===== src/rtl/instr_fetch.sv =====
// Fetch stage: program counter plus loadable instruction memory. It issues one
// registered instruction per unstalled cycle and resolves JMP and HALT locally.
`ifndef ISIZE
`define ISIZE 15
`endif

module instr_fetch #(
  parameter int         AW      = 8,
  parameter logic [3:0] HALT_OP = 4'hF,
  parameter logic [3:0] JMP_OP  = 4'hE
) (
  input  logic              Clock,
  input  logic              Reset,
  input  logic              Start,
  input  logic              LoadEn,
  input  logic [AW-1:0]     LoadAddr,
  input  logic [`ISIZE:0]   LoadData,
  input  logic              Stall,
  output logic [`ISIZE:0]   Instruction,
  output logic              InstrValid,
  output logic [AW-1:0]     PC,
  output logic              Halted
);

  typedef enum logic [1:0] {
    IDLE = 2'd0,
    RUN  = 2'd1,
    HALT = 2'd2
  } state_t;

  state_t            state;
  state_t            state_next;
  logic [AW-1:0]     pc_next;
  logic [`ISIZE:0]   instr_next;
  logic              valid_next;
  logic              halted_next;
  logic              mem_we;
  logic [`ISIZE:0]   word;
  logic [3:0]        opcode;

  logic [`ISIZE:0]   mem [2**AW];

  // The word at PC is read combinationally so a fetch completes in one cycle.
  assign word   = mem[PC];
  assign opcode = word[`ISIZE -: 4];

  // Program loading is only allowed while the stage is not running.
  assign mem_we = LoadEn && (state != RUN);

  // Memory write port; contents deliberately survive reset.
  always_ff @(posedge Clock) begin
    if (mem_we) begin
      mem[LoadAddr] <= LoadData;
    end
  end

  // Next-state and next-output logic; everything holds unless a rule fires.
  always_comb begin
    state_next  = state;
    pc_next     = PC;
    instr_next  = Instruction;
    valid_next  = InstrValid;
    halted_next = Halted;
    case (state)
      IDLE, HALT: begin
        valid_next = 1'b0;
        if (Start) begin
          state_next  = RUN;
          pc_next     = '0;
          halted_next = 1'b0;
        end
      end
      RUN: begin
        if (!Stall) begin
          if (opcode == JMP_OP) begin
            pc_next    = word[AW-1:0];
            valid_next = 1'b0;
          end else if (opcode == HALT_OP) begin
            state_next  = HALT;
            halted_next = 1'b1;
            valid_next  = 1'b0;
          end else begin
            instr_next = word;
            valid_next = 1'b1;
            pc_next    = PC + AW'(1);
          end
        end
      end
      default: begin
        state_next  = IDLE;
        pc_next     = '0;
        valid_next  = 1'b0;
        halted_next = 1'b0;
      end
    endcase
  end

  // State and output registers with asynchronous active-low reset.
  always_ff @(posedge Clock or negedge Reset) begin
    if (!Reset) begin
      state       <= IDLE;
      PC          <= '0;
      Instruction <= '0;
      InstrValid  <= 1'b0;
      Halted      <= 1'b0;
    end else begin
      state       <= state_next;
      PC          <= pc_next;
      Instruction <= instr_next;
      InstrValid  <= valid_next;
      Halted      <= halted_next;
    end
  end

endmodule


===== config.mk =====
export PLATFORM = ihp-sg13g2
export DESIGN_NAME = instr_fetch
export DESIGN_NICKNAME = d
export VERILOG_FILES = /design/src/rtl/instr_fetch.sv
export SDC_FILE = /design/constraint.sdc
export NUM_CORES = 2
export LEC_CHECK = 0
export ABC_AREA = 1
export BUFFER_PORTS_ARGS = -buffer_cell sg13g2_buf_4
export CORE_ASPECT_RATIO = 0.9
export CORE_MARGIN = 35
export CORE_UTILIZATION = 30
export DETAILED_ROUTE_END_ITERATION = 8
export HOLD_SLACK_MARGIN = 0.05
export PLACE_DENSITY = 0.49
export RECOVER_POWER = 25
export SLEW_MARGIN = 20
export SYNTH_ARGS = -nofsm -noshare
export SYNTH_HDL_FRONTEND = slang
export SYNTH_SLANG_ARGS = --single-unit

===== constraint.sdc =====
create_clock -name Clock -period 2.65 [get_ports Clock]
set_input_delay 0.265 -clock Clock [delete_from_list [all_inputs] [get_ports Clock]]
set_output_delay 0.265 -clock Clock [all_outputs]
set_load 0.005 [all_outputs]

-- Word-level counts from Yosys, hierarchy flattened
Memory sizes are Yosys's and may differ from the RTL's.
Cells that the tools add are included.
- register bits after elaboration: 28
- memory bits (writable): 4096
- input port bits: 29
- output and inout port bits: 26
- memories kept: 1
- memories (name ; depth ; bits a word ; read ports ; clocked after Yosys merged registers in ; wr ports ; line ; text):
    mem ; 256 ; 16 ; 1 ; 0 ; 1 ; 41 ; logic [`ISIZE:0] mem [2**AW];
- add/sub/neg operators: 1
- equality and inequality tests: 10
- multiplexer cells: 21
- bitwise logic cells: 3
- reduce and logical (&&, ||, !) cells: 6
- operator list (cell ; count):
    8-bit two-way mux ; 4
    8-bit case mux with 2 select lines ; 1
    1-bit two-way mux ; 10
    8-bit by 1-bit adder with 8-bit output, second input constant ; 1
    4-bit == test, second input constant ; 2
    2-bit two-way mux ; 4
    2-bit inequality test, second input constant ; 4
    4-bit AND reduction ; 2
    2-bit case mux with 2 select lines ; 1
    3-bit inequality test, second input constant ; 1
    1-bit NOT ; 3
    3-bit AND reduction ; 1
    2-bit by 1-bit == test with 1-bit output, second input constant ; 1
    2-bit == test, second input constant ; 1
    2-bit logical NOT ; 1
    2-bit by 1-bit inequality test with 1-bit output, second input constant ; 1
    1-bit case mux with 2 select lines ; 1
    2-bit OR reduction ; 1
    1-bit logical AND ; 1

-- Depth between registers and ports, before layout
An unclocked memory read counts as a cell.
- word-level depth: 6
- gate-level depth with buffers: 25
- mapped depth without buffers: 20

-- Worst setup path after synthesis
No wires, ideal clock.
- path type: reg-to-reg
- start point: register PC[1]
- end point: register Instruction[9]
- setup time: 0.122 ns
- data arrival time: 1.828 ns
- setup slack: 0.701 ns
- cell stages (with the launch flop): 22
- path buffers: 11
- period minus slack after synthesis: 1.949 ns
- cells stage by stage: dfrbpq_1 > buf_16 > nand2_2 > buf_4 > inv_2 > buf_8 > buf_8 > buf_16 > buf_8 > buf_8 > buf_8 > buf_8 > buf_16 > buf_8 > a221oi_1 > nand3b_1 > a21oi_1 > o21ai_1 > nand3_1 > nand3_1 > and2_1 > a21oi_1
- word-level cells in the longest chain between the ends: 4
- elaborated cells on any way between the ends: 6
- classes of those cells: eq/ne: 2; bitwise: 2; reduce/logical: 1; memory: 1
- RTL lines (item ; line ; text):
    start, declared ; 21 ; output logic [AW-1:0] PC,
    start signal, assigned ; 108 ; PC <= pc_next;
    memory read 256 x 16 bit (*) ; -- ;
    4-bit == test (on tied branches) ; 78, 75 ;
    1-bit NOT (no line) ; -- ;
    4-bit AND reduction (no line) ; -- ;
    end signal, assigned ; 109 ; Instruction <= instr_next;
    end, declared ; 19 ; output logic [`ISIZE:0] Instruction,
Every way passes the cells marked *; elsewhere a longest branch is shown, timed or not.
A chain may end at the register's enable or synchronous reset.

-- Worst setup path in the final report
- start point: register PC[0]
- end point: register Instruction[9]
Same word-level chain as after synthesis.

==> results.yml <==
run_status:
  outcome: "finished with violations"
  violations: "fanout limit, setup timing"
synthesis:
  muxShareOfSynthArea_pct: 0.0150
  postSynthAreaPerCell_um2: 16.4
  synth_comb_area_leader: "simple AND/OR/NAND/NOR gates"
  synth_warnings: 1
  synth_compound_gate_area_share_pct: 13.9
  synth_area_um2: 363000
  postSynthCellCount: 22100
  synth-main-ff-cell: "dfrbpq_1"
  synth-seq-cells: 4123
  yosys.area_share.simple_pct: 22.1
  synthXorXnorAreaFrac_pct: 0.0240
  seq_area_frac_synth_pct: 55.6
  netlist-cell-type-count: 32
timing:
  tightest_slew_ns: 0.811
  min_period_over_period_pct: 107
  rsz0062_at_grt: "true"
  setup_ws_ns: -0.179
  hold_viol: 0
  final.setup.tns_ns: -3.72
  min_period_ns: 2.83
  fanout_violations: 13
  maxSlewViolCount: 0
  max_freq_mhz: 354
  finalSetupViolCount: 25
  fin_worst_skew_ns: 0.0418
  slew-limit-headroom_pct: 67.7
worst_setup_path:
  worst_path_max_delay_cell: "nand3_1"
  cp-end-kind: "flop"
  critPathArrivalTime_ns: 3.29
  cpPeakStageDelay_ns: 0.44
  crit_path_max_fanout: 8
  criticalPathCategory: "reg -> reg"
  worstReg2RegStart: "PC[0]$_DFFE_PN0P_"
  cp-start-kind: "flop"
  worstPathCellList: "buf_8 -> buf_4 -> buf_8 -> buf_16 -> buf_4 -> nand2b_1 -> nand3_1 -> nand3_1 -> nand3b_1 -> nand3_1 -> buf_8 -> nand3_1 -> nand3_1 -> nand3_1 -> nand2_2 -> nand2_2 -> nor2_2 -> nor3_2 -> buf_8 -> buf_8 -> nor2_1 -> a21oi_1"
  critPathMostFrequentCell: "nand3_1"
  cp.required_ns: 3.12
  critical_path.startpoint: "PC[0]$_DFFE_PN0P_"
placed_design:
  place_hpwl_um: 806000
  gp_congestion: 0.489
  placed_cell_area_um2: 408000
  port_buffers: 54
die:
  start_util_pct: 30.1
  die-area_um2: 1370000
  coreArea_um2: 1210000
  die_h_um: 1110
  rows: 275
  fp.dieW_um: 1230
  taps: 0
  io_pins: 55
clocking:
  clk_latency_ns: 0.60
  htree_levels: 7
  root_buffer: "buf_16"
  cts.sinks: 4123
  tritoncts: "built"
  cts_buffers: 714
  clkSlewWorstSetupHoldPaths_ns: 0.03
  cts_buffer_depth: 5
finish:
  fin_nets: 29000
  nFillCells: 76700
  layout-drive-gt1-share_pct: 8.81
  layout_common_cells: "nand2_1, o21ai_1, dfrbpq_1"
  area_delta_synth_final_pct: 22.0
  final_area_um2: 443000
  final_common_cell: "nand2_1"
detailed_routing:
  vias_per_cell: 5.91
  drt-metal2-wl_um: 486000
  wl_metal3_um: 508000
  first_pass_iters: 6
  detail_route.iter0.violations: 9545
  ant_nets: 0
  drc_errors: 0
  wl_metal4_um: 34400
  vias: 172000
  wl_um: 1030000
  wl_per_cell_um: 35.6
pwr:
  powerDensity_nw_per_um2: 423
  peakVddDrop_uv: 42200
  finalPower_uw: 187000
  p_leak_uw: 49.9
global_routing:
  grt_usage_pct: 9.36
  grt_max_degree: 17
  antenna_found_initial: 63
  grt_pass1_wl_um: 1450000
  grt_pass1_vias: 173000
  grt_overflow: 0
flow_run:
  maxCapViolCount: 0
hold_path:
  hold_path.class: "reg -> reg"
  worstHoldStart: "mem[196][13]$_DFFE_PP_"
what timing repair did:
item	4_1_cts	5_1_grt
endpoints found under the hold margin	141	0
setup buffers	27	23
endpoints found under the setup margin	75	437
pin swaps	53	39
resized for setup	116	104
hold buffers	14	0
cells by family after synthesis:
logic type      count (synthesis)
simple gates                 9911
compound gates               5471
flops                        4123
buf+inv                      2580
xor+xnor                        6
mux                             3
other cells                     1
report_power, final:
group	internal (uW)	switching (uW)
Combinational	14000	22700
Sequential	88900	1350
Clock	39600	20800
Total	143000	44900
synthesized netlist by cell type (all sizes together) (36+ instances only):
| cell | n | area [um2] |
|---|---|---|
| a21oi | 846 | 7700 |
| a221oi | 75 | 1090 |
| a22oi | 292 | 3170 |
| buf | 2386 | 29200 |
| dfrbpq | 4123 | 202000 |
| inv | 194 | 1080 |
| nand2 | 5309 | 38700 |
| nand2b | 1769 | 16000 |
| nand3 | 2630 | 23900 |
| nor2 | 106 | 777 |
| nor2b | 36 | 334 |
| o21ai | 4249 | 38500 |
worst max-delay path: cells and delay by family (launching register included):
kind | cells | cell delay (ns)
AND/OR/NAND/NOR | 13 | 1.39
buffers and inverters | 8 | 1.01
flip-flops | 1 | 0.20
AO/OA/AOI/OAI | 1 | 0.08
layout make-up:
type,instances,area (um2),share of cell area [%]
antenna,45,245,0.0553
timing repair buffer,4442,46100,10.4
clock inverter,4,27.2,0.00614
clock buffer,721,32700,7.37
multi-input combinational,15400,131000,29.6
tie,4096,29700,6.71
inverter,194,1100,0.248
sequential,4123,202000,45.6
per-stage QoR:
step                util (%)  instances  setup WS, ns  hold WS (ns)
global placement        33.8      28200        -0.469         0.274
global route            36.8      29000        -0.326        0.0682
floorplan                  -      26200         0.701         0.265
CTS                     36.7      29000        -0.138        0.0778
finish                  36.8      29000        -0.179         0.282
detailed placement      33.8      28200        -0.402         0.278
per-layer routing:
metal,share of wire [%],GRT usage [%]
Metal2,47,20.3
Metal3,49,17.2
Metal5,0.27,0.0449
Metal4,3.3,0.186
state kept, by name (all words and copies together) (netlist names):
name and flops:
mem 4096, Instruction 16, PC 8, Halted 1
InstrValid 1, state 1
final timing paths:
kind | end | slack (ns) | cells after the start
worst max-delay path | Instruction[9]$_DFFE_PN0P_ | -0.18 | 22
worst max register to register | Instruction[9]$_DFFE_PN0P_ | -0.18 | 22
worst min register to register | mem[196][13]$_DFFE_PP_ | 0.28 | 2
max in group asynchronous | PC[5]$_DFFE_PN0P_ | 1.81 | 3
worst min-delay path | mem[196][13]$_DFFE_PP_ | 0.28 | 2
min in group asynchronous | PC[0]$_DFFE_PN0P_ | 0.51 | 2
Power figures use the tool's default switching activity.
